[config.mk]
export PLATFORM = asap7
export DESIGN_NAME = button_press_classifier
export DESIGN_NICKNAME = d
export VERILOG_FILES = /design/src/rtl/button_pkg.sv /design/src/rtl/ms_tick.sv /design/src/rtl/button_press_classifier.sv
export SDC_FILE = /design/constraint.sdc
export NUM_CORES = 1
export LEC_CHECK = 0
export BUFFER_PORTS_ARGS = -buffer_cell BUFx2_ASAP7_75t_R
export CAP_MARGIN = 15
export CORE_ASPECT_RATIO = 2
export CORE_MARGIN = 3
export CORE_UTILIZATION = 30
export CORNER = WC
export CTS_CLUSTER_SIZE = 28
export DETAILED_ROUTE_END_ITERATION = 6
export SLEW_MARGIN = 20
export SYNTH_ARGS = -nofsm -noshare
export SYNTH_HDL_FRONTEND = slang
export SYNTH_SLANG_ARGS = --single-unit
export TNS_END_PERCENT = 30
[constraint.sdc]
# times in ps, capacitances in fF
create_clock -name clk -period 430 [get_ports clk]
set_clock_uncertainty 10 [all_clocks]
set_input_delay 43 -clock clk [delete_from_list [all_inputs] [get_ports clk]]
set_output_delay 43 -clock clk [all_outputs]
set_load 1 [all_outputs]
[src/rtl/button_pkg.sv]
// Shared types and constants for the button press classifier and its timebase.
package button_pkg;

  typedef enum logic [1:0] {IDLE, PRESS, HOLD} btn_state_t;

  localparam int MS_PER_S = 1000;

  function automatic int max_int(input int a, input int b);
    return (a > b) ? a : b;
  endfunction

endpackage

[src/rtl/ms_tick.sv]
// Millisecond timebase: a prescaler counting 0..CPM-1 that flags the wrap cycle.
module ms_tick #(
  parameter int CPM = 1
) (
  input  logic clk,
  input  logic rst,
  input  logic clr,
  input  logic en,
  output logic tick
);

  localparam int PW = (CPM > 1) ? $clog2(CPM) : 1;
  localparam logic [PW-1:0] LAST = PW'(CPM - 1);

  logic [PW-1:0] cnt;

  // Combinational so the consumer can act on the wrap in the same cycle.
  assign tick = en && (cnt == LAST);

  // NOTE: sequential state uses non-blocking assignments so every register
  // samples the pre-edge values of its neighbours.
  always_ff @(posedge clk) begin
    if (rst || clr) begin
      cnt <= '0;
    end else if (en) begin
      cnt <= tick ? '0 : cnt + PW'(1);
    end
  end

endmodule

[src/rtl/button_press_classifier.sv]
// Classifies debounced presses as short, long or auto-repeat; emits one-cycle pulses.
module button_press_classifier
  import button_pkg::*;
#(
  parameter int CLK_HZ     = 50_000_000,
  parameter int LONG_MS    = 5000,
  parameter int REPEAT_MS  = 500,
  parameter bit ACTIVE_LOW = 1'b1
) (
  input  logic clk,
  input  logic rst,
  input  logic btn_onup,
  input  logic btn_ondn,
  output logic short_press,
  output logic long_press,
  output logic repeat_press,
  output logic pressed
);

  localparam int CPM = CLK_HZ / MS_PER_S;
  localparam int MS_MAX = max_int(LONG_MS, REPEAT_MS);
  localparam int MSW = $clog2(MS_MAX + 1);
  localparam logic [MSW-1:0] LONG_LAST = MSW'(LONG_MS - 1);
  localparam logic [MSW-1:0] REP_LAST  = MSW'((REPEAT_MS == 0) ? 0 : REPEAT_MS - 1);

  btn_state_t     state;
  logic [MSW-1:0] ms_cnt;
  logic           tick;
  logic           both;
  logic           press_ev;
  logic           rel_ev;
  logic           clr;
  logic           en;

  // Simultaneous edges cannot come from a sane debouncer; drop both.
  assign both     = btn_onup & btn_ondn;
  assign press_ev = (ACTIVE_LOW ? btn_ondn : btn_onup) & ~both;
  assign rel_ev   = (ACTIVE_LOW ? btn_onup : btn_ondn) & ~both;

  assign clr = (state == IDLE) && press_ev;
  assign en  = (state != IDLE);

  ms_tick #(.CPM(CPM)) u_ms_tick (
    .clk  (clk),
    .rst  (rst),
    .clr  (clr),
    .en   (en),
    .tick (tick)
  );

  always_ff @(posedge clk) begin
    if (rst) begin
      state        <= IDLE;
      ms_cnt       <= '0;
      short_press  <= 1'b0;
      long_press   <= 1'b0;
      repeat_press <= 1'b0;
      pressed      <= 1'b0;
    end else begin
      // NOTE: event pulses default low at the top of the block, so each lasts
      // exactly one cycle and no path leaves them unassigned.
      short_press  <= 1'b0;
      long_press   <= 1'b0;
      repeat_press <= 1'b0;
      unique case (state)
        IDLE: begin
          if (press_ev) begin
            ms_cnt  <= '0;
            state   <= PRESS;
            pressed <= 1'b1;
          end
        end
        PRESS: begin
          // Release is checked first so it beats a coincident threshold.
          if (rel_ev) begin
            short_press <= 1'b1;
            state       <= IDLE;
            pressed     <= 1'b0;
          end else if (tick) begin
            if (ms_cnt == LONG_LAST) begin
              long_press <= 1'b1;
              ms_cnt     <= '0;
              state      <= HOLD;
            end else begin
              ms_cnt <= ms_cnt + MSW'(1);
            end
          end
        end
        HOLD: begin
          if (rel_ev) begin
            state   <= IDLE;
            pressed <= 1'b0;
          end else if (tick && (REPEAT_MS != 0)) begin
            if (ms_cnt == REP_LAST) begin
              repeat_press <= 1'b1;
              ms_cnt       <= '0;
            end else begin
              ms_cnt <= ms_cnt + MSW'(1);
            end
          end
        end
        default: begin
          state   <= IDLE;
          pressed <= 1'b0;
        end
      endcase
    end
  end

endmodule
# Yosys cells after proc, flatten, opt, wreduce, memory -nomap -nowiden
# Index checks and enable logic that the tools add are counted.
[totals]
wordCells = 64
rom_bits = 0
latch_bits = 0
input_bits = 4
regBits = 35
out_inout_bits = 4
mem_bits_rw = 0
mem_count = 0
[classes]
n_div = 0
n_mux = 21
shift = 0
eq_ne = 14
bitwise_logic = 7
magnitude_cmp = 0
reduce_logical = 13
mul = 0
addsub = 2
[ops]
columns = ["operator", "n"]
rows = [
  ["$mux W13", 7],
  ["$pmux W13 S3", 1],
  ["$add A16 B1 Y16 const B", 1],
  ["$eq A16 B16 Y1 const B", 1],
  ["$mux W16", 1],
  ["$add A13 B1 Y13 const B", 1],
  ["$eq A13 B13 Y1 const B", 1],
  ["$eq A13 B9 Y1 const B", 1],
  ["$mux W2", 5],
  ["$ne A2 B2 Y1 const B", 4],
  ["$reduce_or A4 Y1", 2],
  ["$ne A2 B1 Y1 const B", 3],
  ["$pmux W2 S3", 1],
  ["$reduce_and A6 Y1", 1],
  ["$mux W1", 5],
  ["$not A1 Y1", 4],
  ["$reduce_and A4 Y1", 1],
  ["$reduce_or A2 Y1", 2],
  ["$and A1 B1 Y1", 3],
  ["$ne A3 B2 Y1 const B", 1],
  ["$ne A3 B3 Y1 const B", 1],
  ["$reduce_bool A3 Y1", 1],
  ["$eq A2 B1 Y1 const B", 1],
  ["$eq A2 B2 Y1 const B", 1],
  ["other kinds (6)", 7],
]

# Depth between registers and ports, before layout
# Gate-level depths: netlist (run 1).
[depth]
word_depth = 5
ltp_mapped = 8
depth_no_buf = 5

# Cells and area by module
# From an unflattened synthesis (run 1), not the netlist that was laid out.
[hier_totals]
hier_cells = 223
area_unflattened_um2 = 28.081
[by_module_without_submodules]
columns = ["module", "instances", "cells_each", "seq_area_each_um2", "area_each_um2"]
rows = [
  ["button_press_classifier", 1, 126, 5.540, 15.630],
  ["ms_tick", 1, 97, 4.666, 12.451],
]

# Least setup slack after synthesis (run 1)
# OpenSTA, ideal clock, no wires.
[synth_path]
path_type = "register to register"
from = "reg state[1]"
to = "reg u_ms_tick.cnt[15]"
t_arrival_ps = 431.6
path_buffers = 2
slack_ps = -39.7
required_ps = 391.9
stages_incl_launch_ff = 8
period_less_slack_ps = 469.7
setup_time_ps = 28.1
path_cell_list = "DFFHQNx1 > BUFx6f > AO211x2 > OR5x1 > BUFx3 > OR5x1 > XOR2x2 > AND2x4"
[synth_via]
elab_chain_cells = 3
elab_cells_between_ends = 6
cone_classes = "mux: 1; reduce/logical: 5"
[synth_rtl]
columns = ["element", "line_no", "source"]
rows = [
  ["start: declaration", "button_press_classifier.sv:26", "btn_state_t state;"],
  ["start signal: assignment", "button_press_classifier.sv:53", "state <= IDLE;"],
  ["start signal: assignment", "button_press_classifier.sv:69", "state <= PRESS;"],
  ["start signal: assignment", "button_press_classifier.sv:77", "state <= IDLE;"],
  ["$reduce_bool A2 Y1 or $logic_not A2 Y1 (tied branches)", "button_press_classifier.sv:41, button_press_classifier.sv:40", ""],
  ["$logic_and A1 B1 Y1 (on tied branches)", "ms_tick.sv:18, button_press_classifier.sv:40", ""],
  ["$mux W16 or $logic_or A1 B1 Y1 (tied branches)", "ms_tick.sv:26, ms_tick.sv:23", ""],
  ["end signal: assignment", "ms_tick.sv:26", "cnt <= tick ? '0 : cnt + PW'(1);"],
  ["end: declaration", "ms_tick.sv:15", "logic [PW-1:0] cnt;"],
]
# Parallel ways exist; a longest one is shown, timed or not.
# A chain may end at the register's enable or synchronous reset.

# Final worst setup path (run 1)
[layout_path]
from = "reg state[0]"
to = "reg u_ms_tick.cnt[15]"
# Same word-level chain as after synthesis.

==> flow_summary_export.csv, run 1 <==
group,metric,value,unit
run_status,status,"completed",
global_route,grt_pass1_wl,970,um
detailed_routing,ant_nets,0,
sta,relSlewSlack,63.66,%
cells_and_area,fin_area,36.51,um2
logic_synthesis,syn_area,28.55,um2
power_and_ir_drop,ir_worst_vdd,1093,uV
sta,finalCriticalPeriod,428.0,ps
cells_and_area,final_net_count,292,
die,dieHeight,19.79,um
cts,cts_tree,"done",
power_and_ir_drop,power,0.1490,mW
critical_path,cp_common_cell,"OR5x1",
die,row_count,50,
critical_path,cp_max_fo,5,
die,initial_core_util,30.84,%
critical_path,arrival,486,ps
cells_and_area,fin_cells,389,
sta,setup-tns-final,0,ps
detailed_routing,first_pass_iters,4,
sta,rsz0062_at_grt,"true",
critical_path,r2r_start,"state[0]",
cells_and_area,fillers,479,
critical_path,worst_setup_path_start_kind,"flop",
logic_synthesis,yosys.area.top_type_share,35.75,%
critical_path,crit_type,"flop to flop",
sta,finalSetupViolations,0,
logic_synthesis,ys_async_sr_fraction,0,%
critical_path,crit_chain,"AO211x2 -> OR5x1 -> OR5x1 -> XOR2x2 -> AND2x4",
cts,clockBufferDepth,2,
worst_hold_path,whs_path_depth,3,
die,ios,8,
cells_and_area,multiInputGateArea,15.95,um2
die,dieArea,255.3,um2
detailed_routing,drt_wl_total,619,um
detailed_routing,viasPerCell,5.792,
logic_synthesis,synth_flop_cell,"DFFHQNx1",
sta,hold_violations,0,
logic_synthesis,synth_seq_area_share,35.75,%
logic_synthesis,synth_top_area_cell,"DFFHQNx1",
logic_synthesis,synth_comb_area_leader,"simple AND/OR/NAND/NOR gates",
worst_hold_path,worstHoldStart,"rst",
sta,tightest_slew,116.3,ps
global_route,grt_overflow_total,0,
logic_synthesis,ys_types,36,
cells_and_area,antenna_cells,0,
logic_synthesis,yosys_warnings,1,
placement,placedInstanceArea,34.34,um2
detailed_routing,first_iter_violations,100,
sta,timing.final.crit_share,99.52,%
placement,dp.final_hpwl,492.7,um
placement,portBuffers,7,
logic_synthesis,avgSynthCellArea,0.1269,um2
cells_and_area,area_growth,27.88,%
critical_path,critPathMaxStageDelay,102,ps
critical_path,cp-end-kind,"flop",
sta,whs,15.42,ps
placement,place.gp.congestion,0.5215,
logic_synthesis,synthAdderAreaFrac,0,%
logic_synthesis,synth_fp_nets,229,
cts,path_clk_slew,37,ps
cts,clk_latency,81,ps
detailed_routing,vias,2253,
cells_and_area,seq_area,10.21,um2
detailed_routing,wl_per_cell,1.591,um
logic_synthesis,yosys.area_share.simple,37.39,%
cts,cts_buffers,5,
power_and_ir_drop,cellLeakagePower,481.6,nW
cells_and_area,post-route-util,39.43,%
cts,root_buffer,"BUFx4",
critical_path,startpoint,"state[0]",
placement,dpl_worst_slack,-5.346,ps
sta,finalMaxSlewViolations,0,
sta,timing.fmax,2337,MHz
cts,htreeDepth,2,
logic_synthesis,synth_area_leaders,"DFFHQNx1, AND3x1, NAND2x1",
critical_path,cp_slowest_cell,"DFFHQNx1",
global_route,grt_pass1_vias,2080,
worst_hold_path,min_path_type,"input port to flop",
critical_path,r2r_cells,5,
power_and_ir_drop,powerDensity,4082,nW/um2
sta,worst_slack,2.044,ps
cts,cts.sinks,35,
placement,dp_cells,365,
cells_and_area,drive_gt1_share,44.64,%
logic_synthesis,synthXorXnorAreaFrac,3.371,%
logic_synthesis,ys_ff_latch,35,
global_route,grt_max_degree,16,
detailed_routing,drcViolationCount,0,
global_route,grtUsageTotal,2.968,%
die,core_area,92.58,um2
logic_synthesis,synth_compound_area_share,15.12,%
critical_path,cp_data_required_time,488,ps
die,die_x,12.90,um
logic_synthesis,syn-instance-count,225,
flow_run,maxCapViolations,0,
-- worst max-delay path, delay by kind of cell (launching register included) --
| kind | cells | cell delay (ps) |
|---|---|---|
| XOR/XNOR | 1 | 56 |
| AND/OR/NAND/NOR | 3 | 200 |
| flip-flops | 1 | 102 |
| AO/OA/AOI/OAI | 1 | 45 |
-- registers in the layout, indices dropped and copies added (netlist names) --
register and count:
long_press 1, ms_cnt 13, short_press 1, state 2
u_ms_tick.cnt 16, repeat_press 1, pressed 1
-- path summary, 6_finish.rpt --
check	end	slack, ps
setup reg to reg	u_ms_tick.cnt[15]	2
setup / recovery	u_ms_tick.cnt[15]	2
hold / removal	u_ms_tick.cnt[9]	15
hold reg to reg	u_ms_tick.cnt[14]	96
-- layout by cell type, fill, tap and decap left out, types with 7 or more instances in the layout --
cell	Yosys	final
BUFx2	9	57
DFFHQNx1	35	35
INVx1	24	23
AND3x1	23	23
NAND2x1	15	15
AND2x2	12	12
AO21x1	11	11
BUFx3	2	11
NOR2x1	10	10
AND4x2	10	10
OA211x2	7	7
-- synthesized netlist by cell type, types with 3 or more instances --
cell type and count:
AND4x2 10, OA211x2 7, XOR2x2 3, OA21x2 4
OR2x2 4, NOR2x1 10, BUFx2 9, AND3x1 23
INVx1 24, OAI21x1 6, AO21x1 11, AND2x2 12
OR4x1 3, NAND2x1 15, OR3x1 6, XNOR2x2 3
AND5x1 4, BUFx6f 3, AND4x1 6, NOR3x1 3
OR5x1 6, DFFHQNx1 35
-- metal layers --
metal / global-route usage (%) / vias up / wire length (um)
M1: - / 921 / -
M3: 7.831 / 60 / 394
M2: 4.415 / 1260 / 190
M5: 0.9196 / 0 / 12
M6: 0 / 0 / 0
M4: 0.8765 / 12 / 21
M7: 0 / - / 0
-- area by class of cell --
type	instances	share of cell area, %
Clock buffer	6	1.957
Multi-Input combinational cell	151	43.69
Sequential cell	35	27.96
Tap cell	100	7.987
Clock inverter	2	0.4792
Inverter	25	3.115
Timing Repair Buffer	70	14.82
-- power by group --
part           switching [mW]  internal, mW  leakage, nW  total (mW)
logic                 0.00926       0.00800          378      0.0176
clock network          0.0284        0.0260         15.3      0.0545
registers            0.000514        0.0763         88.2      0.0769
-- cell families after synthesis --
group,count (synthesis)
AO/OA/AOI/OAI,37
AND/OR/NAND/NOR,108
flip-flops,35
buffers and inverters,39
XOR/XNOR,6
-- repair_timing --
item | 4_1_cts | 5_1_grt
setup buffers | 1 | 13
gates resized for setup | 1 | 7
pin swaps | 3 | 9
setup endpoints to repair | 9 | 15
hold endpoints to repair | 1 | 0
hold buffers | 2 | 0
(Power assumes the default switching activity.)
==> run 2: changes to the inputs <==
- CORE_ASPECT_RATIO: 2 -> 1.25
==> run 2 against run 1 <==
The run now ends with negative setup slack unresolved; via count is 3.5% lower; sequential power hardly changed; first-iteration DRC count is 34% lower; hold slack gained 5.3 ps; total power fell by 7.7%; non-clock buffer count is 11 lower; critical endpoint is now u_ms_tick.cnt[14]; highest routed layer unchanged.
==> flow_summary_export.csv, run 2 (same netlist as run 1, synthesis figures left out) <==
group,metric,value,unit
cts,cts_tree,"done",
cts,htreeDepth,2,
worst_hold_path,worstHoldStart,"rst",
cells_and_area,final_common_cell,"BUFx2",
cts,clockBufferDepth,2,
detailed_routing,drcViolationCount,0,
power_and_ir_drop,powerDensity,3952,nW/um2
sta,timing.fmax,2306,MHz
sta,finalMaxSlewViolations,0,
sta,tightest_slew,106.5,ps
critical_path,worst_setup_path_start_kind,"flop",
power_and_ir_drop,cellLeakagePower,458.3,nW
run_status,violations,"negative setup slack",
global_route,grt_max_degree,20,
critical_path,cp_data_required_time,477,ps
die,initial_core_util,31.18,%
sta,setup-tns-final,-4.358,ps
detailed_routing,drt_wl_total,536,um
cells_and_area,largest_reg_flops,16,
cells_and_area,multiInputGateArea,15.97,um2
placement,portBuffers,7,
detailed_routing,vias,2174,
placement,dpl_worst_slack,-3.876,ps
cells_and_area,area_growth,21.91,%
detailed_routing,first_iter_violations,66,
cells_and_area,fillers,477,
cts,clk_latency,77,ps
cells_and_area,seq_area,10.21,um2
die,dieArea,248.9,um2
critical_path,crit_type,"flop to flop",
global_route,grt_pass1_wl,874,um
critical_path,cp_max_fo,5,
cells_and_area,reg_top3,"u_ms_tick.cnt x16, ms_cnt x13, state x2",
sta,worst_slack,-3.598,ps
cells_and_area,antenna_cells,0,
power_and_ir_drop,power,0.1375,mW
flow_run,maxCapViolations,0,
sta,finalCriticalPeriod,433.6,ps
sta,timing.final.crit_share,100.8,%
critical_path,cp_slowest_cell,"DFFHQNx1",
cts,cts_buffers,5,
global_route,grt_util_m4,0.8640,%
sta,hold_violations,0,
global_route,m2_usage,5.566,%
cells_and_area,top_register,"u_ms_tick.cnt",
detailed_routing,first_pass_iters,2,
power_and_ir_drop,ir_worst_vdd,1161,uV
cts,path_clk_slew,51,ps
critical_path,crit_chain,"AO211x2 -> OR5x1 -> BUFx3 -> OR4x1 -> NAND2x1 -> AND3x1",
cells_and_area,final_net_count,281,
sta,whs,20.68,ps
cts,root_buffer,"BUFx2",
run_status,status,"finished, violations left",
cts,cts.sinks,35,
critical_path,startpoint,"state[1]",
die,core_area,91.55,um2
sta,finalSetupViolations,2,
global_route,grt_pass1_vias,1978,
global_route,grt_overflow_total,0,
die,ios,8,
die,dieHeight,16.91,um
worst_hold_path,min_path_type,"input port to flop",
sta,relSlewSlack,66.73,%
critical_path,cp-end-kind,"flop",
die,die_x,14.73,um
global_route,grtUsageTotal,2.599,%
cells_and_area,layout_common_cells,"BUFx2, DFFHQNx1, INVx1, AND3x1, NAND2x1",
placement,dp.final_hpwl,408.7,um
critical_path,arrival,481,ps
detailed_routing,wl_per_cell,1.510,um
sta,rsz0062_at_grt,"true",
global_route,use_m3,5.510,%
placement,place.gp.congestion,0.5347,
die,row_count,39,
critical_path,r2r_start,"state[1]",
critical_path,critPathMaxStageDelay,109,ps
cells_and_area,post-route-util,38.02,%
global_route,grt.busiest_layer,"M2",
detailed_routing,viasPerCell,6.124,
cells_and_area,drive_gt1_share,42.60,%
detailed_routing,ant_nets,0,
[run 2: changes by cell type in the layout (fill, tap and decap cells not counted)]
cell / change
BUFx3: -5
BUFx4: -5
AO21x1: -1
AO21x2: +1
BUFx2: -1
BUFx4f: +1
INVx3: -1
INVx5: -1
[run 2: critical path: cells and delay by family (launching register included)]
family	cells	cell delay, ps
and+or+nand+nor	4	208
DFF	1	109
AOI/OAI and AO/OA	1	46
buffers and inverters	1	41
[run 2: timing repair]
action | in CTS | in global routing
resized for setup | 2 | 3
setup buffers | 3 | 4
hold endpoints to repair | 2 | 0
hold buffers | 2 | 0
pin swaps | 8 | 5
endpoints found under the setup margin | 11 | 15
[run 2: layout make-up]
class / instances / area share [%]
Multi-Input combinational cell: 151 / 45.87
Sequential cell: 35 / 29.33
Tap cell: 78 / 6.535
Inverter: 25 / 3.268
Timing Repair Buffer: 59 / 13.03
Clock buffer: 7 / 1.969
[run 2: through the flow]
step / area, um2 / std cells
global placement: 33.39 / 339
global route: 34.80 / 355
detailed placement: 33.39 / 339
floorplan: 28.55 / 225
finish: 34.80 / 355
CTS: 34.47 / 351
[run 2: metal layers]
layer  part of all wire (%)  wire [um]  up-vias
M2                       40        216     1177
M5                      2.4         13        0
M7                        0          0        -
M3                       51        273       81
M6                        0          0        0
M4                      6.0         32       18
M1                        -          -      898
[run 2: report_power, final]
part | switching (mW) | leakage, nW | total (mW) | internal (mW)
Sequential | 0.000430 | 88.2 | 0.0766 | 0.0761
Combinational | 0.00865 | 359 | 0.0160 | 0.00701
Clock | 0.0247 | 10.8 | 0.0449 | 0.0202
[run 2: worst paths after layout]
kind	to	slack, ps	cells past startpoint
max	u_ms_tick.cnt[14]	-4	6
min	u_ms_tick.cnt[9]	21	3
max reg2reg	u_ms_tick.cnt[14]	-4	6
min reg2reg	u_ms_tick.cnt[7]	93	2
==> run 3: changes to the inputs <==
- BUFFER_PORTS_ARGS: -buffer_cell BUFx2_ASAP7_75t_R -> -buffer_cell BUFx4_ASAP7_75t_R
==> run 3 against run 2 <==
The run now ends clean; die area stayed put; maximum frequency is 1.9% higher; core utilization hardly changed; cell area hardly changed; hold slack better by 3.2 ps; setup slack better by 8.3 ps; sequential power hardly changed; wire length is 2.1% higher; largest power group unchanged; highest routed layer unchanged.
==> flow_summary_export.csv, run 3 (same netlist as run 1, synthesis figures left out) <==
group,metric,value,unit
run_status,status,"completed",
detailed_routing,m3RoutedLength,277,um
power_and_ir_drop,power,0.1309,mW
cts,root_buffer,"BUFx2",
placement,place.gp.congestion,0.5692,
detailed_routing,routed-wl-m4,26,um
global_route,grt_max_degree,20,
worst_hold_path,min_path_type,"input port to flop",
die,initial_core_util,31.18,%
global_route,grt_overflow_total,0,
die,core_area,91.55,um2
detailed_routing,wl_m2,226,um
detailed_routing,wl_per_cell,1.554,um
critical_path,cp_data_required_time,484,ps
critical_path,worst_setup_path_start_kind,"flop",
die,dieArea,248.9,um2
global_route,grtUsageTotal,2.665,%
cells_and_area,fin_cells,352,
detailed_routing,viasPerCell,6.040,
cts,cts_buffers,5,
power_and_ir_drop,powerDensity,3761,nW/um2
cts,path_clk_slew,52,ps
detailed_routing,ant_nets,0,
cells_and_area,area_growth,21.96,%
sta,tightest_slew,164.3,ps
critical_path,crit_type,"flop to flop",
sta,timing.final.crit_share,98.92,%
cts,cts_tree,"done",
cells_and_area,top_register,"u_ms_tick.cnt",
cells_and_area,final_net_count,278,
sta,relSlewSlack,48.67,%
placement,portBuffers,7,
cts,cts.sinks,35,
placement,dp.final_hpwl,403.6,um
detailed_routing,first_pass_iters,2,
critical_path,cp-end-kind,"flop",
placement,placedInstanceArea,33.42,um2
cts,htreeDepth,2,
placement,dpl_worst_slack,1.029,ps
sta,timing.fmax,2351,MHz
power_and_ir_drop,ir_worst_vdd,1367,uV
detailed_routing,first_iter_violations,39,
sta,setup-tns-final,0,ps
die,row_count,39,
die,die_x,14.73,um
cells_and_area,largest_reg_flops,16,
critical_path,arrival,479,ps
cells_and_area,fin_area,34.82,um2
sta,finalMaxSlewViolations,0,
cells_and_area,reg_top3,"u_ms_tick.cnt x16, ms_cnt x13, state x2",
detailed_routing,drt_wl_total,547,um
sta,worst_slack,4.656,ps
critical_path,cp_max_fo,4,
power_and_ir_drop,cellLeakagePower,463.5,nW
sta,rsz0062_at_grt,"true",
sta,finalSetupViolations,0,
cells_and_area,fillers,463,
detailed_routing,vias,2126,
sta,whs,23.86,ps
cells_and_area,layout_common_cells,"BUFx2, DFFHQNx1, INVx1, AND3x1, NAND2x1",
flow_run,maxCapViolations,0,
cells_and_area,antenna_cells,0,
cells_and_area,final_common_cell,"BUFx2",
die,dieHeight,16.91,um
detailed_routing,drcViolationCount,0,
die,ios,8,
cells_and_area,drive_gt1_share,41.61,%
cells_and_area,post-route-util,38.03,%
placement,dp_cells,335,
global_route,grt_pass1_vias,1953,
global_route,grt_pass1_wl,877,um
sta,finalCriticalPeriod,425.3,ps
cts,clk_latency,79,ps
sta,hold_violations,0,
cts,clockBufferDepth,2,
[run 3: per-layer routing]
layer,part of all wire (%),GRT usage [%]
M2,41,5.719
M7,0,0
M4,4.8,0.9120
M3,51,5.474
M6,0,0
M5,2.7,0.7533
[run 3: repair_timing]
| item | in CTS | in global routing |
|---|---|---|
| hold endpoints to repair | 2 | 0 |
| cloned | 0 | 2 |
| pin swaps | 3 | 7 |
| hold buffers | 2 | 0 |
| resized for setup | 0 | 8 |
| setup buffers | 1 | 5 |
| endpoints found under the setup margin | 1 | 15 |
[run 3: area by class of cell]
class	instances	area [um2]	share of cell area [%]
Multi-Input combinational cell	151	15.97	45.85
Clock inverter	1	0.07290	0.2094
Clock buffer	6	0.4374	1.256
Sequential cell	35	10.21	29.31
Inverter	25	1.123	3.224
Tap cell	78	2.274	6.533
Timing Repair Buffer	56	4.739	13.61
[run 3: final timing paths]
kind	startpoint	depth (start not counted)	slack, ps	endpoint
hold reg to reg	u_ms_tick.cnt[6]	2	94	u_ms_tick.cnt[7]
setup / recovery	ms_cnt[8]	6	5	ms_cnt[12]
hold / removal	btn_ondn	4	24	short_press
setup reg to reg	ms_cnt[8]	6	5	ms_cnt[12]
[run 3: power breakdown]
group	switching, mW	total (mW)	internal [mW]
sequential	0.000564	0.0768	0.0761
clock	0.0253	0.0372	0.0119
combinational	0.00879	0.0170	0.00780
[run 3: worst max-delay path, stage by stage, from the launching register on]
cell and delay, ps:
DFFHQNx1 97, BUFx3 39, OR5x2 93, OR3x1 63
NOR2x1 24, AO31x2 33, AND4x2 50
